**config.mk**
```make
export PLATFORM = ihp-sg13g2
export DESIGN_NAME = rom_string_streamer
export DESIGN_NICKNAME = d
export VERILOG_FILES = /design/src/rtl/rom_string_streamer.sv
export SDC_FILE = /design/constraint.sdc
export NUM_CORES = 1
export LEC_CHECK = 0
export ABC_AREA = 0
export BUFFER_PORTS_ARGS = -buffer_cell sg13g2_buf_2
export CAP_MARGIN = 20
export CELL_PAD_IN_SITES_DETAIL_PLACEMENT = 0
export CELL_PAD_IN_SITES_GLOBAL_PLACEMENT = 1
export CORE_MARGIN = 24
export CORE_UTILIZATION = 46
export DETAILED_ROUTE_END_ITERATION = 6
export PLACE_DENSITY = 0.79
export SYNTH_ARGS = -nofsm -noshare
export SYNTH_HDL_FRONTEND = slang
export SYNTH_SLANG_ARGS = --single-unit
```
**constraint.sdc**
```tcl
create_clock -name clk_i -period 3.4 [get_ports clk_i]
set_input_delay 0 -clock clk_i [delete_from_list [all_inputs] [get_ports clk_i]]
set_output_delay 0 -clock clk_i [all_outputs]
set_load 0.02 [all_outputs]
```
**src/rtl/rom_string_streamer.sv**
```systemverilog
// rom_string_streamer
// Reads a NUL-terminated ASCII string, one 32-bit word at a time, from a word-addressed
// OBI subordinate. It streams the characters out over a valid/ready byte interface,
// lane 0 first. There is never more than one OBI read outstanding.
// The obi_pkg below supplies the default configuration and the channel structs.

package obi_pkg;

  typedef struct packed {
    int unsigned AddrWidth;
    int unsigned DataWidth;
    int unsigned IdWidth;
  } obi_cfg_t;

  localparam int unsigned ObiAddrWidth = 32'd32;
  localparam int unsigned ObiDataWidth = 32'd32;
  localparam int unsigned ObiIdWidth   = 32'd1;

  localparam obi_cfg_t ObiDefaultConfig = '{
    AddrWidth: ObiAddrWidth,
    DataWidth: ObiDataWidth,
    IdWidth:   ObiIdWidth
  };

  typedef struct packed {
    logic [ObiAddrWidth-1:0]   addr;
    logic                      we;
    logic [ObiDataWidth/8-1:0] be;
    logic [ObiDataWidth-1:0]   wdata;
    logic [ObiIdWidth-1:0]     aid;
    logic                      a_optional;
  } obi_a_chan_t;

  typedef struct packed {
    logic        req;
    obi_a_chan_t a;
  } obi_req_t;

  typedef struct packed {
    logic [ObiDataWidth-1:0] rdata;
    logic [ObiIdWidth-1:0]   rid;
    logic                    err;
    logic                    r_optional;
  } obi_r_chan_t;

  typedef struct packed {
    logic        gnt;
    logic        rvalid;
    obi_r_chan_t r;
  } obi_rsp_t;

endpackage

module rom_string_streamer #(
  parameter obi_pkg::obi_cfg_t ObiCfg    = obi_pkg::ObiDefaultConfig,
  parameter type               obi_req_t = obi_pkg::obi_req_t,
  parameter type               obi_rsp_t = obi_pkg::obi_rsp_t,
  parameter int unsigned       MaxChars  = 32'd32
) (
  input  logic                        clk_i,
  input  logic                        rst_i,
  input  logic                        start_i,
  input  logic [ObiCfg.AddrWidth-1:0] base_addr_i,
  output logic                        busy_o,
  output logic                        done_o,
  output logic                        err_o,
  output logic                        char_valid_o,
  input  logic                        char_ready_i,
  output logic [7:0]                  char_o,
  output obi_req_t                    obi_req_o,
  input  obi_rsp_t                    obi_rsp_i
);

  localparam int unsigned Aw = ObiCfg.AddrWidth;

  // The character cap fits in eight bits (1..255); the counter compares against it directly.
  localparam logic [7:0] MaxCharsC = MaxChars[7:0];

  typedef enum logic [2:0] {
    ST_IDLE = 3'd0,
    ST_REQ  = 3'd1,
    ST_WAIT = 3'd2,
    ST_EMIT = 3'd3,
    ST_DONE = 3'd4
  } state_e;

  // Picks one byte of a fetched word; lane 0 is the least significant byte.
  function automatic logic [7:0] select_byte(input logic [31:0] word, input logic [1:0] lane);
    select_byte = word[{lane, 3'b000} +: 8];
  endfunction

  // Current state and datapath registers.
  state_e         state_r;
  logic [Aw-1:0]  base_r;
  logic [Aw-1:0]  idx_r;
  logic [1:0]     lane_r;
  logic [7:0]     cnt_r;
  logic [31:0]    word_r;
  logic           err_r;

  // Registered outputs, computed from the next-state view so they line up with the state.
  logic           busy_r;
  logic           done_r;
  logic           valid_r;
  logic [7:0]     char_r;
  logic           req_r;
  logic [Aw-1:0]  addr_r;

  // Next-state values.
  state_e         state_s;
  logic [Aw-1:0]  base_s;
  logic [Aw-1:0]  idx_s;
  logic [1:0]     lane_s;
  logic [7:0]     cnt_s;
  logic [31:0]    word_s;
  logic           err_s;
  logic [7:0]     cur_byte_s;
  logic [7:0]     next_byte_s;
  logic [Aw-1:0]  next_addr_s;
  logic           handshake_s;

  // rid, r_optional and any unused rdata bits are deliberately ignored.
  logic           unused_s;
  assign unused_s = ^obi_rsp_i;

  // Byte currently presented, and whether the sink takes it this cycle. The handshake
  // is gated by the registered valid, so ready never feeds back into valid.
  always_comb begin
    cur_byte_s  = select_byte(word_r, lane_r);
    handshake_s = valid_r & char_ready_i;
  end

  // Next-state and datapath update for the fetch/emit sequence.
  always_comb begin
    state_s = state_r;
    base_s  = base_r;
    idx_s   = idx_r;
    lane_s  = lane_r;
    cnt_s   = cnt_r;
    word_s  = word_r;
    err_s   = err_r;
    case (state_r)
      ST_IDLE: begin
        if (start_i) begin
          base_s  = base_addr_i;
          idx_s   = '0;
          lane_s  = 2'd0;
          cnt_s   = 8'd0;
          err_s   = 1'b0;
          state_s = ST_REQ;
        end else begin
          state_s = ST_IDLE;
        end
      end
      ST_REQ: begin
        if (obi_rsp_i.gnt) begin
          state_s = ST_WAIT;
        end else begin
          state_s = ST_REQ;
        end
      end
      ST_WAIT: begin
        if (obi_rsp_i.rvalid) begin
          if (obi_rsp_i.r.err) begin
            err_s   = 1'b1;
            state_s = ST_DONE;
          end else begin
            word_s  = obi_rsp_i.r.rdata[31:0];
            lane_s  = 2'd0;
            state_s = ST_EMIT;
          end
        end else begin
          state_s = ST_WAIT;
        end
      end
      ST_EMIT: begin
        if (cur_byte_s == 8'd0) begin
          // The terminator ends the run and is never presented to the sink.
          state_s = ST_DONE;
        end else if (handshake_s) begin
          cnt_s = cnt_r + 8'd1;
          if (cnt_s == MaxCharsC) begin
            state_s = ST_DONE;
          end else if (lane_r == 2'd3) begin
            // The word is used up; only now is the next one requested.
            idx_s   = idx_r + {{(Aw-1){1'b0}}, 1'b1};
            lane_s  = 2'd0;
            state_s = ST_REQ;
          end else begin
            lane_s  = lane_r + 2'd1;
            state_s = ST_EMIT;
          end
        end else begin
          state_s = ST_EMIT;
        end
      end
      ST_DONE: begin
        state_s = ST_IDLE;
      end
      default: begin
        state_s = ST_IDLE;
      end
    endcase
  end

  // Values the registered outputs take on the next edge.
  always_comb begin
    next_byte_s = select_byte(word_s, lane_s);
    next_addr_s = base_s + (idx_s << 2);
  end

  // State and datapath registers.
  always_ff @(posedge clk_i or posedge rst_i) begin
    if (rst_i) begin
      state_r <= ST_IDLE;
      base_r  <= '0;
      idx_r   <= '0;
      lane_r  <= 2'd0;
      cnt_r   <= 8'd0;
      word_r  <= 32'd0;
      err_r   <= 1'b0;
    end else begin
      state_r <= state_s;
      base_r  <= base_s;
      idx_r   <= idx_s;
      lane_r  <= lane_s;
      cnt_r   <= cnt_s;
      word_r  <= word_s;
      err_r   <= err_s;
    end
  end

  // Output registers. Valid only rises for a non-NUL byte, and both the byte and the
  // valid flag hold while EMIT waits for the sink.
  always_ff @(posedge clk_i or posedge rst_i) begin
    if (rst_i) begin
      busy_r  <= 1'b0;
      done_r  <= 1'b0;
      valid_r <= 1'b0;
      char_r  <= 8'd0;
      req_r   <= 1'b0;
      addr_r  <= '0;
    end else begin
      busy_r  <= (state_s != ST_IDLE);
      done_r  <= (state_s == ST_DONE);
      valid_r <= (state_s == ST_EMIT) && (next_byte_s != 8'd0);
      char_r  <= (state_s == ST_EMIT) ? next_byte_s : 8'd0;
      req_r   <= (state_s == ST_REQ);
      addr_r  <= next_addr_s;
    end
  end

  // Drive the port signals from the output registers. This is a read-only request,
  // so the fixed request fields are tied off here.
  always_comb begin
    obi_req_o              = '0;
    obi_req_o.req          = req_r;
    obi_req_o.a.addr       = addr_r;
    obi_req_o.a.we         = 1'b0;
    obi_req_o.a.be         = '1;
    obi_req_o.a.wdata      = '0;
    obi_req_o.a.aid        = '0;
    obi_req_o.a.a_optional = '0;
    busy_o                 = busy_r;
    done_o                 = done_r;
    err_o                  = err_r;
    char_valid_o           = valid_r;
    char_o                 = char_r;
  end

endmodule

```
**ihp-sg13g2_excerpts/config.mk**
```make
# Some lines of ihp-sg13g2/config.mk
# A value set with ?= is a default, which the design's own settings replace.
export DONT_USE_CELLS += \
sg13g2_lgcp_1 \
sg13g2_sighold \
sg13g2_slgcp_1 \
sg13g2_dfrbp_2
export IO_PLACER_V ?= Metal2
export IO_PLACER_H ?= Metal3
export MIN_ROUTING_LAYER    ?= Metal2
export MAX_ROUTING_LAYER    ?= Metal5
```
**ihp-sg13g2_excerpts/tech.lef**
```lef
# Some lines of ihp-sg13g2/lef/sg13g2_tech.lef
LAYER Metal2
  TYPE ROUTING ;
  DIRECTION VERTICAL ;
  PITCH 0.48 ;
  WIDTH 0.20 ;
END Metal2
LAYER Metal3
  TYPE ROUTING ;
  DIRECTION HORIZONTAL ;
  PITCH 0.42 ;
  WIDTH 0.20 ;
END Metal3
LAYER Metal4
  TYPE ROUTING ;
  DIRECTION VERTICAL ;
  PITCH 0.48 ;
  WIDTH 0.20 ;
END Metal4
LAYER Metal5
  TYPE ROUTING ;
  DIRECTION HORIZONTAL ;
  PITCH 0.42 ;
  WIDTH 0.20 ;
END Metal5
# Some lines of ihp-sg13g2/lef/sg13g2_stdcell.lef
SITE CoreSite
  CLASS CORE ;
  SIZE 0.48 BY 3.78 ;
END CoreSite
```
**ihp-sg13g2_excerpts/setRC.tcl**
```tcl
# Some lines of ihp-sg13g2/setRC.tcl
# kohm/um and pF/um, for estimates until the routed wires are extracted.
set_layer_rc -layer Metal2 -resistance 2.53519E-03 -capacitance 1.69121E-04
set_layer_rc -layer Metal3 -resistance 1.54329E-03 -capacitance 1.82832E-04
set_layer_rc -layer Metal4 -resistance 6.31424E-04 -capacitance 1.66454E-04
set_layer_rc -layer Metal5 -resistance 6.84051E-04 -capacitance 8.57431E-05
set_wire_rc -signal -resistance 2.07259E-03 -capacitance 1.73072E-04
set_wire_rc -clock -resistance 2.48603E-03 -capacitance 1.44812E-04
```
**ihp-sg13g2_excerpts/cells.lib**
```liberty
/* Parts of the Liberty data used for synthesis and timing (excerpt, values as in the source). It
   holds, for a selection of cell families, the type with the most total area after synthesis of the
   first run. Some cells of the worst setup path after layout of the first run are included. Delay
   tables are given for some arcs of that path, cut to the rows and columns near its slews and
   loads. Of an arc's conditions, only those that set its delay on the path are kept. Everything
   else is left out. */
/* ihp-sg13g2/lib/sg13g2_stdcell_typ_1p20V_25C.lib */
library (sg13g2_stdcell_typ_1p20V_25C) {
  delay_model : table_lookup;
  capacitive_load_unit (1,pf);
  leakage_power_unit : "1pW";
  time_unit : "1ns";
  voltage_unit : "1V";
  nom_temperature : 25;
  nom_voltage : 1.2;
  operating_conditions (sg13g2_stdcell_typ_1p20V_25C) {
    process : 1;
    temperature : 25;
    voltage : 1.2;
  }
  lu_table_template (TIMING_DELAY_7x7ds1) {
    variable_1 : input_net_transition;
    variable_2 : total_output_net_capacitance;
  }
  cell (sg13g2_a21o_1) {
    area : 12.7008;
    pin (X) {
      direction : "output";
      function : "((A1*A2)+B1)";
      timing () {
        related_pin : "B1";
        timing_sense : positive_unate;
        timing_type : combinational;
        when : "(A1 * !A2)";
        cell_rise (TIMING_DELAY_7x7ds1) {
          index_1 ("0.0186, 0.0966");
          index_2 ("0.001, 0.0234, 0.039");
          values ( \
            "0.0528939, 0.119182, 0.162454", \
            "0.0869486, 0.154797, 0.198204" \
          );
        }
      }
    }
    pin (A1) {
      direction : "input";
      capacitance : 0.00271758;
    }
    pin (A2) {
      direction : "input";
      capacitance : 0.00280734;
    }
    pin (B1) {
      direction : "input";
      capacitance : 0.00263163;
    }
  }
  cell (sg13g2_buf_2) {
    area : 9.072;
    pin (X) {
      direction : "output";
      function : "A";
      timing () {
        related_pin : "A";
        timing_sense : positive_unate;
        timing_type : combinational;
        cell_fall (TIMING_DELAY_7x7ds1) {
          index_1 ("0.0186, 0.0966");
          index_2 ("0.001, 0.0468, 0.078");
          values ( \
            "0.0610477, 0.122568, 0.157706", \
            "0.0973287, 0.160149, 0.195372" \
          );
        }
      }
    }
    pin (A) {
      direction : "input";
      capacitance : 0.00261926;
    }
  }
  cell (sg13g2_dfrbpq_1) {
    area : 48.9888;
    cell_leakage_power : 510.516;
    pin (Q) {
      direction : "output";
      function : "IQ";
      timing () {
        related_pin : "CLK";
        timing_sense : non_unate;
        timing_type : rising_edge;
        cell_rise (TIMING_DELAY_7x7ds1) {
          index_1 ("0.0186, 0.0966");
          index_2 ("0.001, 0.0234, 0.039");
          values ( \
            "0.156312, 0.221556, 0.264872", \
            "0.193883, 0.259702, 0.303134" \
          );
        }
      }
    }
    pin (CLK) {
      direction : "input";
      capacitance : 0.00276968;
    }
    pin (D) {
      direction : "input";
      capacitance : 0.00141962;
    }
    pin (RESET_B) {
      direction : "input";
      capacitance : 0.00508666;
    }
    ff (IQ,IQN) {
      clear : "RESET_B'";
      clocked_on : "CLK";
      next_state : "D";
    }
  }
  cell (sg13g2_mux2_1) {
    area : 18.144;
    cell_leakage_power : 246.339;
    pin (X) {
      direction : "output";
      function : "(!S*A0)+(S*A1)";
    }
    pin (A0) {
      direction : "input";
      capacitance : 0.00278055;
    }
    pin (A1) {
      direction : "input";
      capacitance : 0.00288461;
    }
    pin (S) {
      direction : "input";
      capacitance : 0.00505031;
    }
  }
  cell (sg13g2_nand2_1) {
    area : 7.2576;
    pin (Y) {
      direction : "output";
      function : "!(A*B)";
      timing () {
        related_pin : "B";
        timing_sense : negative_unate;
        timing_type : combinational;
        cell_rise (TIMING_DELAY_7x7ds1) {
          index_1 ("0.0186, 0.0966");
          index_2 ("0.001, 0.0234");
          values ( \
            "0.0264791, 0.090237", \
            "0.0522366, 0.133473" \
          );
        }
      }
    }
    pin (A) {
      direction : "input";
      capacitance : 0.00288593;
    }
    pin (B) {
      direction : "input";
      capacitance : 0.00297812;
    }
  }
  cell (sg13g2_nor3_1) {
    area : 9.072;
    pin (Y) {
      direction : "output";
      function : "!(A+B+C)";
      timing () {
        related_pin : "B";
        timing_sense : negative_unate;
        timing_type : combinational;
        cell_rise (TIMING_DELAY_7x7ds1) {
          index_1 ("0.0966, 0.174");
          index_2 ("0.001, 0.0234, 0.039");
          values ( \
            "0.0964829, 0.298894, 0.436026", \
            "0.112423, 0.325133, 0.462346" \
          );
        }
      }
    }
    pin (A) {
      direction : "input";
      capacitance : 0.00301098;
    }
    pin (B) {
      direction : "input";
      capacitance : 0.00302226;
    }
    pin (C) {
      direction : "input";
      capacitance : 0.00289876;
    }
  }
  cell (sg13g2_or4_1) {
    area : 14.5152;
    pin (X) {
      direction : "output";
      function : "(A+B+C+D)";
      timing () {
        related_pin : "D";
        timing_sense : positive_unate;
        timing_type : combinational;
        cell_fall (TIMING_DELAY_7x7ds1) {
          index_1 ("0.0186, 0.0966, 0.174");
          index_2 ("0.001, 0.0234");
          values ( \
            "0.140717, 0.227439", \
            "0.166576, 0.253652", \
            "0.190548, 0.278023" \
          );
        }
      }
    }
    pin (A) {
      direction : "input";
      capacitance : 0.00258785;
    }
    pin (B) {
      direction : "input";
      capacitance : 0.00249715;
    }
    pin (C) {
      direction : "input";
      capacitance : 0.00246439;
    }
    pin (D) {
      direction : "input";
      capacitance : 0.00238229;
    }
  }
  cell (sg13g2_xnor2_1) {
    area : 14.5152;
    cell_leakage_power : 194.767;
    pin (Y) {
      direction : "output";
      function : "!(A^B)";
      timing () {
        related_pin : "A";
        timing_sense : non_unate;
        timing_type : combinational;
        cell_fall (TIMING_DELAY_7x7ds1) {
          index_1 ("0.0186, 0.0966");
          index_2 ("0.001, 0.0234");
          values ( \
            "0.0484446, 0.143705", \
            "0.0771565, 0.180533" \
          );
        }
      }
    }
    pin (A) {
      direction : "input";
      capacitance : 0.00562179;
    }
    pin (B) {
      direction : "input";
      capacitance : 0.00508831;
    }
  }
}
```
* Use of the excerpt's cells after synthesis of the first run *
cells by type
  cell              number  area of all instances (um2)
  dfrbpq_1          149     7,299.3
  mux2_1            71      1,288.2
  xnor2_1           46      667.7
  nand2_1           68      493.5
  a21o_1            24      304.8
  nor3_1            20      181.4
  or4_1             10      145.2
  buf_2             11      99.8
  other types (30)  519     5,121.8
  all cells         918     15,601.8

* Cell delays on the worst setup path of the routed design of the first run *
Extracted parasitics: loads include the wires, and delays are computed at the effective capacitance, not at the whole load.

launch
  path type = flip-flop to flip-flop
  clock arrival at the launching flip-flop = 0.3692 ns

arcs
  cell      pins    transitions  input wire delay (ns)  input slew (ns)  load capacitance (pF)  cell delay (ns)
  dfrbpq_1  CLK->Q  rise->rise   0.0000                 0.0245           0.0293                 0.2407
  nand2_1   B->Y    rise->fall   0.0002                 0.1245           0.0086                 0.1024
  or3_1     C->X    fall->fall   0.0001                 0.0714           0.0104                 0.1635
  buf_2     A->X    fall->fall   0.0001                 0.0552           0.0428                 0.1342
  or4_1     D->X    fall->fall   0.0001                 0.0782           0.0108                 0.1987
  buf_1     A->X    fall->fall   0.0001                 0.0657           0.0319                 0.1474
  or4_1     C->X    fall->fall   0.0002                 0.1044           0.0153                 0.2494
  nand2_1   B->Y    fall->rise   0.0004                 0.0828           0.0098                 0.0785
  xnor2_1   A->Y    rise->fall   0.0001                 0.0618           0.0154                 0.1285
  nor3_1    B->Y    fall->rise   0.0001                 0.1080           0.0081                 0.1633
  nand2_1   B->Y    rise->fall   0.0001                 0.1407           0.0076                 0.1015
  or4_1     D->X    fall->fall   0.0001                 0.0657           0.0118                 0.1984
  a221oi_1  B2->Y   fall->rise   0.0001                 0.0697           0.0084                 0.1926
  nor4_2    B->Y    rise->fall   0.0001                 0.1694           0.0039                 0.0837
  buf_2     A->X    fall->fall   0.0000                 0.0520           0.0201                 0.1022
  a221oi_1  A1->Y   fall->rise   0.0006                 0.0433           0.0050                 0.1514
  or3_2     B->X    rise->rise   0.0000                 0.1337           0.0367                 0.1858
  a21o_1    B1->X   rise->rise   0.0009                 0.0875           0.0038                 0.0915
  nand4_1   B->Y    rise->fall   0.0000                 0.0319           0.0034                 0.0948
  or4_1     A->X    fall->fall   0.0000                 0.0785           0.0019                 0.2100

end of the path
  arrival = 3.3907 ns
  data required time = 3.6518 ns
  path slack = 0.2610 ns

==> impl_metrics.env, run 1 <==
export IMPL_status="finished, violations left"
export IMPL_violations="max-fanout violations"
export IMPL_min_period_ps=3140
export IMPL_fmax_ghz=0.319
export IMPL_fanout_violations=1
export IMPL_grt_pass1_vias=7299
export IMPL_cts_tree="built"
export IMPL_place_hpwl_mm=24.1
export IMPL_total_power_mw=7.25
export IMPL_cts_max_level=5
export IMPL_cts_buffers=49
export IMPL_cts_sinks=149
export IMPL_path_class="register to register"
export IMPL_antennaDiodeCount=0
export IMPL_core_area_mm2=0.0334
export IMPL_grt_max_degree=17
export IMPL_io_pins=157
export IMPL_grt_usage=0.0782
export IMPL_power_density_mw_per_mm2=377
export IMPL_ys_seq_area_frac=0.468
export IMPL_place_area_mm2=0.0165
export IMPL_finalClockSkew_ps=10.6
export IMPL_p_sw_frac=0.245
export IMPL_wirelength_mm=31.4
export IMPL_cts_root_buf="buf_8"
export IMPL_drtIter0Drc=246
export IMPL_finalMaxSlewViolations=0
export IMPL_ys_flop_type="dfrbpq_1"
export IMPL_tap_cells=0
export IMPL_synth_top_cell_area_share=0.468
export IMPL_nFillCells=1754
export IMPL_crit_path_start_kind="register"
export IMPL_stdcell_count=1164
export IMPL_clk_pin_slew_ps=30
export IMPL_grt_overflow_total=0
export IMPL_power_leakage_nw=1030
export IMPL_arrival_ps=3390
export IMPL_switching_power_mw=1.77
export IMPL_yosysTopAreaCell="dfrbpq_1"
export IMPL_synthTopCellsByArea="dfrbpq_1 (47%), mux2_1 (8.3%), xnor2_1 (4.3%), buf_1 (4.2%), o21ai_1 (3.4%)"
export IMPL_dp_cells=1032
export IMPL_fp_dieW_um=232
export IMPL_antenna_found_initial=0
export IMPL_finalWorstSetupSlack_ps=261
export IMPL_syn_area_mm2=0.0156
export IMPL_end_kind="register"
export IMPL_relSlewSlack=0.832
export IMPL_tightestPinTransition_ps=420
export IMPL_crit_fanout=8
export IMPL_peakVddDrop_uv=5990
export IMPL_pre_cts_slack_ps=159
export IMPL_vias=6908
export IMPL_ys_types=38
export IMPL_whs_ps=36.2
export IMPL_first_pass_iters=4
export IMPL_clkPwrFrac=0.278
export IMPL_rows=48
export IMPL_seq_power_share=0.469
export IMPL_clockBufferDepth=3
export IMPL_die_h_um=232
export IMPL_syn2layout_area_growth_pct=23.1
export IMPL_p_int_mw=5.47
export IMPL_maxCapViolations=0
export IMPL_nets=1228
export IMPL_start_util=0.468
export IMPL_required_ps=3650
export IMPL_drc=0
export IMPL_hold_viol_final=0
export IMPL_tns_ps=0
export IMPL_avgSynthCellArea_um2=17.0
export IMPL_viasPerCell=5.93
export IMPL_finalCritPeriodShare=0.923
export IMPL_pwr_share_comb=0.253
export IMPL_final_cell_mix="dfrbpq_1 (149), buf_2 (123), buf_1 (74), mux2_1 (71)"
export IMPL_post_route_util=0.576
export IMPL_setup_viol=0
export IMPL_synth_seq_cells=149
export IMPL_io_buffers=115
export IMPL_holdCritPathClass="input pin to register"
export IMPL_layout_commonest_cell="dfrbpq_1"
export IMPL_yosysWarnings=1
export IMPL_routedWlPerCell_um=27.0
export IMPL_post_route_cell_area_mm2=0.0192
export IMPL_antenna_left=0
export IMPL_dieArea_mm2=0.0539
export IMPL_drive_above_1_share=0.168
export IMPL_synthCells=918
export IMPL_worstSkewPairLatency_ps=370
export IMPL_grt_pass1_wl_mm=49.3
export IMPL_place_congestion=0.531
cells in the mapped netlist (22+ instances only):
library cell and n:
dfrbpq_1 149, buf_1 90, mux2_1 71, nand2_1 68, o21ai_1 58, inv_1 51
nor2_1 50, xnor2_1 46, nand3_1 34, a21oi_1 33, nand4_1 28, a21o_1 24
and2_1 22
what timing repair did:
item,CTS,global route
setup buffers,0,4
hold buffers,67,1
endpoints found under the setup margin,0,3
resized for setup,0,7
endpoints found under the hold margin,77,2
flip-flops by register name, summed over array words and instances, names as in the netlist:
register and count:
addr_r 32, word_r 32, base_r 30, idx_r 30, char_o 8, cnt_r 8
lane_r 2, state_r 2, busy_o 1, char_valid_o 1, done_o 1, err_o 1
req_r 1
critical path: stages (launching register included):
cell and delay (ps):
dfrbpq_1 240, nand2_1 100, or3_1 160, buf_2 130, or4_1 200, buf_1 150, or4_1 250, nand2_1 80
xnor2_1 130, nor3_1 160, nand2_1 100, or4_1 200, a221oi_1 190, nor4_2 80, buf_2 100, a221oi_1 150
or3_2 190, a21o_1 90, nand4_1 90, or4_1 210
metal layers:
| metal | GRT usage | vias to the layer above | wire length (um) |
|---|---|---|---|
| Metal5 | 0 | - | 0 |
| Metal4 | 0 | 0 | 337 |
| Metal3 | 0.124 | 85 | 13700 |
| Metal2 | 0.197 | 3128 | 17400 |
| Metal1 | - | 3695 | - |
layout make-up:
class	instances	area [um2]	share of cell area
clock buffers	49	1500	0.0783
clock inverters	11	59.9	0.00312
inverters	51	278	0.0145
multi-input cells	599	7010	0.365
flip-flops and latches	149	7300	0.380
tie cells	39	283	0.0147
repair buffers	266	2780	0.145
power groups by stage:
stage                     registers [mW]  logic, mW  clock network (mW)
after floorplan                     3.51       1.21                   0
after global placement              3.41       1.77                   0
after detailed placement            3.42       1.78                   0
after CTS                           3.40       1.84                2.04
after global routing                3.44       2.02                2.14
final                               3.40       1.83                2.02
cells by family after synthesis:
logic type / share of synthesized area
flip-flops: 0.468
other: 0.000930
multiplexers: 0.106
AO/OA/AOI/OAI: 0.0915
AND/OR/NAND/NOR: 0.195
XOR/XNOR: 0.0549
buffers and inverters: 0.0838
path summary, 6_finish.rpt:
check / start / to / slack, ps / cells after the start
min in group asynchronous: rst_i / idx_r[26]$_DFF_PP0_ / 380 / 3
hold / removal: char_ready_i / state_r[1]$_DFF_PP0_ / 40 / 5
setup reg to reg: lane_r[1]$_DFF_PP0_ / addr_r[31]$_DFF_PP0_ / 260 / 19
max in group asynchronous: rst_i / addr_r[2]$_DFF_PP0_ / 2040 / 7
setup / recovery: lane_r[1]$_DFF_PP0_ / addr_r[31]$_DFF_PP0_ / 260 / 19
hold reg to reg: err_o$_DFFE_PP0P_ / err_o$_DFFE_PP0P_ / 310 / 2
Power figures use the tool's default switching activity.
==> run 2: changes to the inputs <==
--- a/config.mk
+++ b/config.mk
@@ -5,15 +5,14 @@
 export SDC_FILE = /design/constraint.sdc
 export NUM_CORES = 1
 export LEC_CHECK = 0
-export ABC_AREA = 0
 export BUFFER_PORTS_ARGS = -buffer_cell sg13g2_buf_2
-export CAP_MARGIN = 20
 export CELL_PAD_IN_SITES_DETAIL_PLACEMENT = 0
 export CELL_PAD_IN_SITES_GLOBAL_PLACEMENT = 1
 export CORE_MARGIN = 24
 export CORE_UTILIZATION = 46
 export DETAILED_ROUTE_END_ITERATION = 6
 export PLACE_DENSITY = 0.79
+export RECOVER_POWER = 100
 export SYNTH_ARGS = -nofsm -noshare
 export SYNTH_HDL_FRONTEND = slang
 export SYNTH_SLANG_ARGS = --single-unit
==> run 2 against run 1 <==
Effect of this change:
- the run still ends with max-fanout violations unresolved
- flip-flop and latch count unchanged
- final cell count stayed put
- combinational power is 3% lower
- core utilization down 0.32 points
- highest routed layer unchanged
==> impl_metrics.env, run 2 (synthesis gave the netlist of run 1 again) <==
export IMPL_grt_max_degree=17
export IMPL_core_area_mm2=0.0334
export IMPL_wirelength_mm=31.5
export IMPL_crit_fanout=8
export IMPL_cts_sinks=149
export IMPL_die_h_um=232
export IMPL_setup_viol=0
export IMPL_power_density_mw_per_mm2=376
export IMPL_grt_pass1_vias=7299
export IMPL_layout_commonest_cell="dfrbpq_1"
export IMPL_finalWorstSetupSlack_ps=271
export IMPL_finalCritPeriodShare=0.920
export IMPL_pre_cts_slack_ps=159
export IMPL_status="finished, violations left"
export IMPL_start_util=0.468
export IMPL_tns_ps=0
export IMPL_wl_metal3_mm=13.7
export IMPL_worstSetupStartpoint="lane_r[1]$_DFF_PP0_"
export IMPL_rows=48
export IMPL_wl_metal4_um=252
export IMPL_end_kind="register"
export IMPL_fmax_ghz=0.320
export IMPL_power_leakage_nw=1030
export IMPL_clockBufferDepth=3
export IMPL_r2r_slack_ps=270
export IMPL_holdCritPathClass="input pin to register"
export IMPL_path_class="register to register"
export IMPL_maxCapViolations=0
export IMPL_r2r_end="addr_r[31]$_DFF_PP0_"
export IMPL_antenna_found_initial=0
export IMPL_arrival_ps=3380
export IMPL_cts_root_buf="buf_8"
export IMPL_reg2reg_from="lane_r[1]$_DFF_PP0_"
export IMPL_min_period_ps=3130
export IMPL_reg_top3="addr_r: 32 flops, word_r: 32 flops"
export IMPL_fp_dieW_um=232
export IMPL_required_ps=3650
export IMPL_finalClockSkew_ps=10.6
export IMPL_clk_pin_slew_ps=30
export IMPL_worstSkewPairLatency_ps=380
export IMPL_dieArea_mm2=0.0539
export IMPL_hold_viol_final=0
export IMPL_cp_endpoint="addr_r[31]$_DFF_PP0_"
export IMPL_final_cell_mix="dfrbpq_1 (149), buf_1 (122), buf_2 (75), mux2_1 (71), nand2_1 (69)"
export IMPL_antennaDiodeCount=0
export IMPL_crit_path_start_kind="register"
export IMPL_grt_overflow_total=0
export IMPL_cts_tree="built"
export IMPL_cts_max_level=5
export IMPL_nets=1228
export IMPL_fanout_violations=1
export IMPL_drtIter0Drc=245
export IMPL_finalMaxSlewViolations=0
export IMPL_dp_cells=1032
export IMPL_cts_buffers=49
export IMPL_first_pass_iters=4
export IMPL_wl_metal2_mm=17.6
export IMPL_vias=6871
export IMPL_stdcell_count=1164
export IMPL_drive_above_1_share=0.124
export IMPL_place_hpwl_mm=24.1
export IMPL_antenna_left=0
export IMPL_grt_pass1_wl_mm=49.3
export IMPL_relSlewSlack=0.831
export IMPL_rsz0062_at_grt="no"
export IMPL_tightestPinTransition_ps=424
export IMPL_drc=0
export IMPL_total_power_mw=7.19
export IMPL_routedWlPerCell_um=27.1
export IMPL_peakVddDrop_uv=6130
export IMPL_tap_cells=0
export IMPL_r2r_cells=19
export IMPL_grt_usage=0.0782
export IMPL_place_congestion=0.531
export IMPL_syn2layout_area_growth_pct=22.5
export IMPL_viasPerCell=5.90
export IMPL_io_buffers=115
export IMPL_violations="max-fanout violations"
export IMPL_io_pins=157
export IMPL_nFillCells=1770
## run 2: cell types whose count changed in the layout (fill, tap and decap cells not counted)
| cell | change |
|---|---|
| buf_1 | +48 |
| buf_2 | -48 |
| nand2_1 | +1 |
| nand2_2 | -1 |
| nor2_1 | +1 |
| nor2_2 | -1 |
| nor4_1 | +1 |
| nor4_2 | -1 |
## run 2: metal layers
layer | vias to the layer above | GRT usage | part of all wire
Metal1 | 3696 | - | -
Metal2 | 3101 | 0.197 | 0.56
Metal3 | 74 | 0.124 | 0.43
Metal4 | 0 | 0 | 0.0080
Metal5 | - | 0 | 0
## run 2: power by group
part           switching, mW  total (mW)  internal (mW)
Clock                  0.615        2.02           1.40
Sequential             0.155        3.39           3.23
Combinational          0.998        1.78          0.783
## run 2: final cells by class
cell class	count	area [um2]	area share
Multi-Input combinational cell	599	6990	0.366
Tie cell	39	283	0.0148
Timing Repair Buffer	266	2690	0.141
Clock inverter	11	59.9	0.00313
Sequential cell	149	7300	0.382
Clock buffer	49	1500	0.0787
Inverter	51	278	0.0145
## run 2: worst min-delay path by stage
stage	start	end	slack, ps	depth (start not counted)
CTS	rst_i	idx_r[26]$_DFF_PP0_	0.7	2
detailed placement	base_addr_i[1]	addr_r[1]$_DFFE_PP0P_	200	2
global placement	base_addr_i[1]	addr_r[1]$_DFFE_PP0P_	190	2
global route	char_ready_i	state_r[1]$_DFF_PP0_	30	5
floorplan	obi_rsp_i[35]	done_o$_DFF_PP0_	120	2
finish	char_ready_i	state_r[1]$_DFF_PP0_	40	5
## run 2: repair_timing
item                       in CTS  in global routing
hold endpoints to repair       77                  2
setup buffers                   0                  4
hold buffers                   67                  1
setup endpoints to repair       0                  3
gates resized for setup         0                  7
## run 2: through the flow
step	cell area [um2]	util	hold slack, ps
floorplan	15900	-	118
global placement	16500	0.494	194
detailed placement	16500	0.494	205
CTS	19100	0.573	0.722
global route	19100	0.573	32.6
finish	19100	0.573	39.8
## run 2: worst max-delay path, stage by stage (launching register included)
cell and delay [ps]:
dfrbpq_1 240, nand2_1 100, or3_1 160, buf_2 130, or4_1 190, buf_1 150, or4_1 250, nand2_1 80
xnor2_1 130, nor3_1 170, nand2_1 100, or4_1 200, a221oi_1 190, nor4_2 80, buf_2 100, a221oi_1 150
or3_2 190, a21o_1 90, nand4_1 90, or4_1 210
==> run 3: changes to the inputs <==
--- a/config.mk
+++ b/config.mk
@@ -5,13 +5,15 @@
 export SDC_FILE = /design/constraint.sdc
 export NUM_CORES = 1
 export LEC_CHECK = 0
+export ABC_AREA = 1
 export BUFFER_PORTS_ARGS = -buffer_cell sg13g2_buf_2
 export CELL_PAD_IN_SITES_DETAIL_PLACEMENT = 0
 export CELL_PAD_IN_SITES_GLOBAL_PLACEMENT = 1
+export CORE_ASPECT_RATIO = 0.75
 export CORE_MARGIN = 24
-export CORE_UTILIZATION = 46
+export CORE_UTILIZATION = 44
 export DETAILED_ROUTE_END_ITERATION = 6
-export PLACE_DENSITY = 0.79
+export PLACE_DENSITY = 0.78
 export RECOVER_POWER = 100
 export SYNTH_ARGS = -nofsm -noshare
 export SYNTH_HDL_FRONTEND = slang
==> run 3 against run 2 <==
Effect of this change:
- the run still ends with max-fanout violations unresolved
- synthesized cell count increased by 1.1%
- global-route usage fell by 0.43 points
- final cell count grew 3.4%
- clock power barely moved
- routed wire length fell by 8.4%
- total power decreased by 3.5%
- register-to-register slack better by 170 ps
- first-iteration DRC count rose by 12%
- final area is 5.3% lower
- non-clock buffer count fell by 28
- highest routed layer unchanged
- sequential power is 2% lower
==> impl_metrics.env, run 3 <==
export IMPL_whs_path_depth=4
export IMPL_synthTopCellsByArea="dfrbpq_1 (51%), nand2_1 (6.5%), mux2_1 (5.0%), a21oi_1 (4.1%), inv_1 (4.1%)"
export IMPL_clockBufferDepth=3
export IMPL_min_period_ps=2960
export IMPL_end_kind="register"
export IMPL_hold_path_endpoint="state_r[1]$_DFF_PP0_"
export IMPL_setup_viol=0
export IMPL_wl_metal3_mm=13.4
export IMPL_hold_start="char_ready_i"
export IMPL_antenna_left=0
export IMPL_status="finished, violations left"
export IMPL_crit_cells=34
export IMPL_violations="max-fanout violations"
export IMPL_crit_fanout=7
export IMPL_avgSynthCellArea_um2=15.3
export IMPL_synth_comb_area_leader="simple AND/OR/NAND/NOR gates"
export IMPL_peakVddDrop_uv=5390
export IMPL_rows=40
export IMPL_whs_ps=17.9
export IMPL_fanout_violations=1
export IMPL_path_class="register to register"
export IMPL_cts_buffers=49
export IMPL_finalMaxSlewViolations=0
export IMPL_clk_pin_slew_ps=30
export IMPL_ys_flop_type="dfrbpq_1"
export IMPL_fp_dieW_um=256
export IMPL_syn_area_mm2=0.0142
export IMPL_multiInputGateArea_mm2=0.00580
export IMPL_tns_ps=0
export IMPL_place_congestion=0.545
export IMPL_synth_simple_area_share=0.237
export IMPL_yosysTopAreaCell="dfrbpq_1"
export IMPL_tightestPinTransition_ps=383
export IMPL_ys_types=34
export IMPL_reg2reg_from="lane_r[0]$_DFF_PP0_"
export IMPL_wl_metal2_mm=15.2
export IMPL_synthCells=928
export IMPL_r2r_cells=34
export IMPL_arrival_ps=3210
export IMPL_grt_usage=0.0739
export IMPL_dieArea_mm2=0.0521
export IMPL_cts_sinks=149
export IMPL_synth_compound_area_share=0.0952
export IMPL_final_cell_mix="dfrbpq_1 (148), nand2_1 (126), inv_1 (118), buf_1 (96), nor2_1 (78)"
export IMPL_io_pins=157
export IMPL_muxShareOfSynthArea=0.0497
export IMPL_wirelength_mm=28.8
export IMPL_tap_cells=0
export IMPL_wl_metal4_um=273
export IMPL_r2r_slack_ps=440
export IMPL_post_route_util=0.577
export IMPL_slowest_stage="dfrbpq_2"
export IMPL_syn2layout_area_growth_pct=27.1
export IMPL_finalClockSkew_ps=5.24
export IMPL_drc=0
export IMPL_synth_top_cell_area_share=0.513
export IMPL_antennaDiodeCount=0
export IMPL_core_area_mm2=0.0314
export IMPL_place_hpwl_mm=22.0
export IMPL_holdCritPathClass="input pin to register"
export IMPL_cts_root_buf="buf_8"
export IMPL_antenna_found_initial=0
export IMPL_io_buffers=115
export IMPL_crit_path_frequent_cell="nand2_2"
export IMPL_start_util=0.454
export IMPL_worstSkewPairLatency_ps=370
export IMPL_regArea_mm2=0.00730
export IMPL_routedWlPerCell_um=24.0
export IMPL_relSlewSlack=0.847
export IMPL_synth_seq_cells=149
export IMPL_drtIter0Drc=275
export IMPL_grt_overflow_total=0
export IMPL_synth_most_common_cell="dfrbpq_1"
export IMPL_pre_cts_slack_ps=325
export IMPL_required_ps=3650
export IMPL_layout_commonest_cell="dfrbpq_1"
export IMPL_cts_max_level=5
export IMPL_finalCritPeriodShare=0.870
export IMPL_yosysWarnings=1
export IMPL_power_density_mw_per_mm2=383
export IMPL_power_leakage_nw=957
export IMPL_drive_above_1_share=0.149
export IMPL_vias=6502
export IMPL_viasPerCell=5.40
export IMPL_maxCapViolations=0
export IMPL_ys_seq_area_frac=0.513
export IMPL_grt_pass1_wl_mm=45.1
export IMPL_nets=1267
export IMPL_die_h_um=204
export IMPL_hold_viol_final=0
export IMPL_slowest_delay_ps=240
export IMPL_r2r_end="addr_r[31]$_DFF_PP0_"
export IMPL_grt_pass1_vias=6969
export IMPL_crit_path_start_kind="register"
export IMPL_grt_max_degree=17
export IMPL_cts_tree="built"
export IMPL_synth_xor_area_share=0.0245
export IMPL_finalWorstSetupSlack_ps=444
export IMPL_synth_commonest_cells="dfrbpq_1 (149), nand2_1 (127), inv_1 (107), nor2_1 (79), a21oi_1 (65)"
export IMPL_nFillCells=1673
export IMPL_reg_top3="addr_r: 32 flops, word_r: 32 flops"
export IMPL_first_pass_iters=4
export IMPL_fmax_ghz=0.338
export IMPL_total_power_mw=6.94
export IMPL_crit_buf_inv=1
export IMPL_crit_family="simple AND/OR/NAND/NOR gates"
## run 3: cell type report
cell class,instances,share of cell area
sequential,149,0.403
multi-input combinational,602,0.321
timing repair buffer,238,0.138
clock buffer,49,0.0831
inverter,115,0.0358
tie,39,0.0156
clock inverter,11,0.00331
## run 3: how the worst max path moves through the flow
stage / start / to / slack (ps)
2_1_floorplan: rst_i / addr_r[0]$_DFFE_PP0P_ / 650
3_3_place_gp: lane_r[0]$_DFF_PP0_ / addr_r[31]$_DFF_PP0_ / 340
3_5_place_dp: lane_r[0]$_DFF_PP0_ / addr_r[31]$_DFF_PP0_ / 330
4_1_cts: lane_r[0]$_DFF_PP0_ / addr_r[31]$_DFF_PP0_ / 300
5_1_grt: lane_r[0]$_DFF_PP0_ / addr_r[31]$_DFF_PP0_ / -10
6_report: lane_r[0]$_DFF_PP0_ / addr_r[31]$_DFF_PP0_ / 440
## run 3: where the power goes
group	switching, mW	internal, mW
Sequential	0.123	3.20
Clock	0.613	1.40
Combinational	0.944	0.651
## run 3: kinds of logic after synthesis
logic type,count (synthesis)
buf+inv,175
xor+xnor,24
simple gates,398
flops,149
other cells,2
compound gates,141
mux,39
## run 3: timing repair
action / CTS / global route
setup endpoints to repair: 0 / 4
setup buffers: 0 / 3
hold buffers: 71 / 0
endpoints found under the hold margin: 80 / 0
gates resized for setup: 0 / 4
## run 3: per-layer routing
| metal | global-route usage | part of all wire |
|---|---|---|
| Metal3 | 0.128 | 0.46 |
| Metal2 | 0.172 | 0.53 |
| Metal5 | 0 | 0 |
| Metal4 | 0 | 0.0095 |
## run 3: worst min-delay path, stage by stage
cell	delay, ps
buf_2	60
nand2_1	110
o21ai_1	90
nand3_1	60
## run 3: per-stage QoR
step / std cells / instance area, um2
final: 1203 / 18100
after detailed placement: 1069 / 15400
after global placement: 1069 / 15400
after floorplan: 965 / 14500
after CTS: 1200 / 18100
after global routing: 1203 / 18100
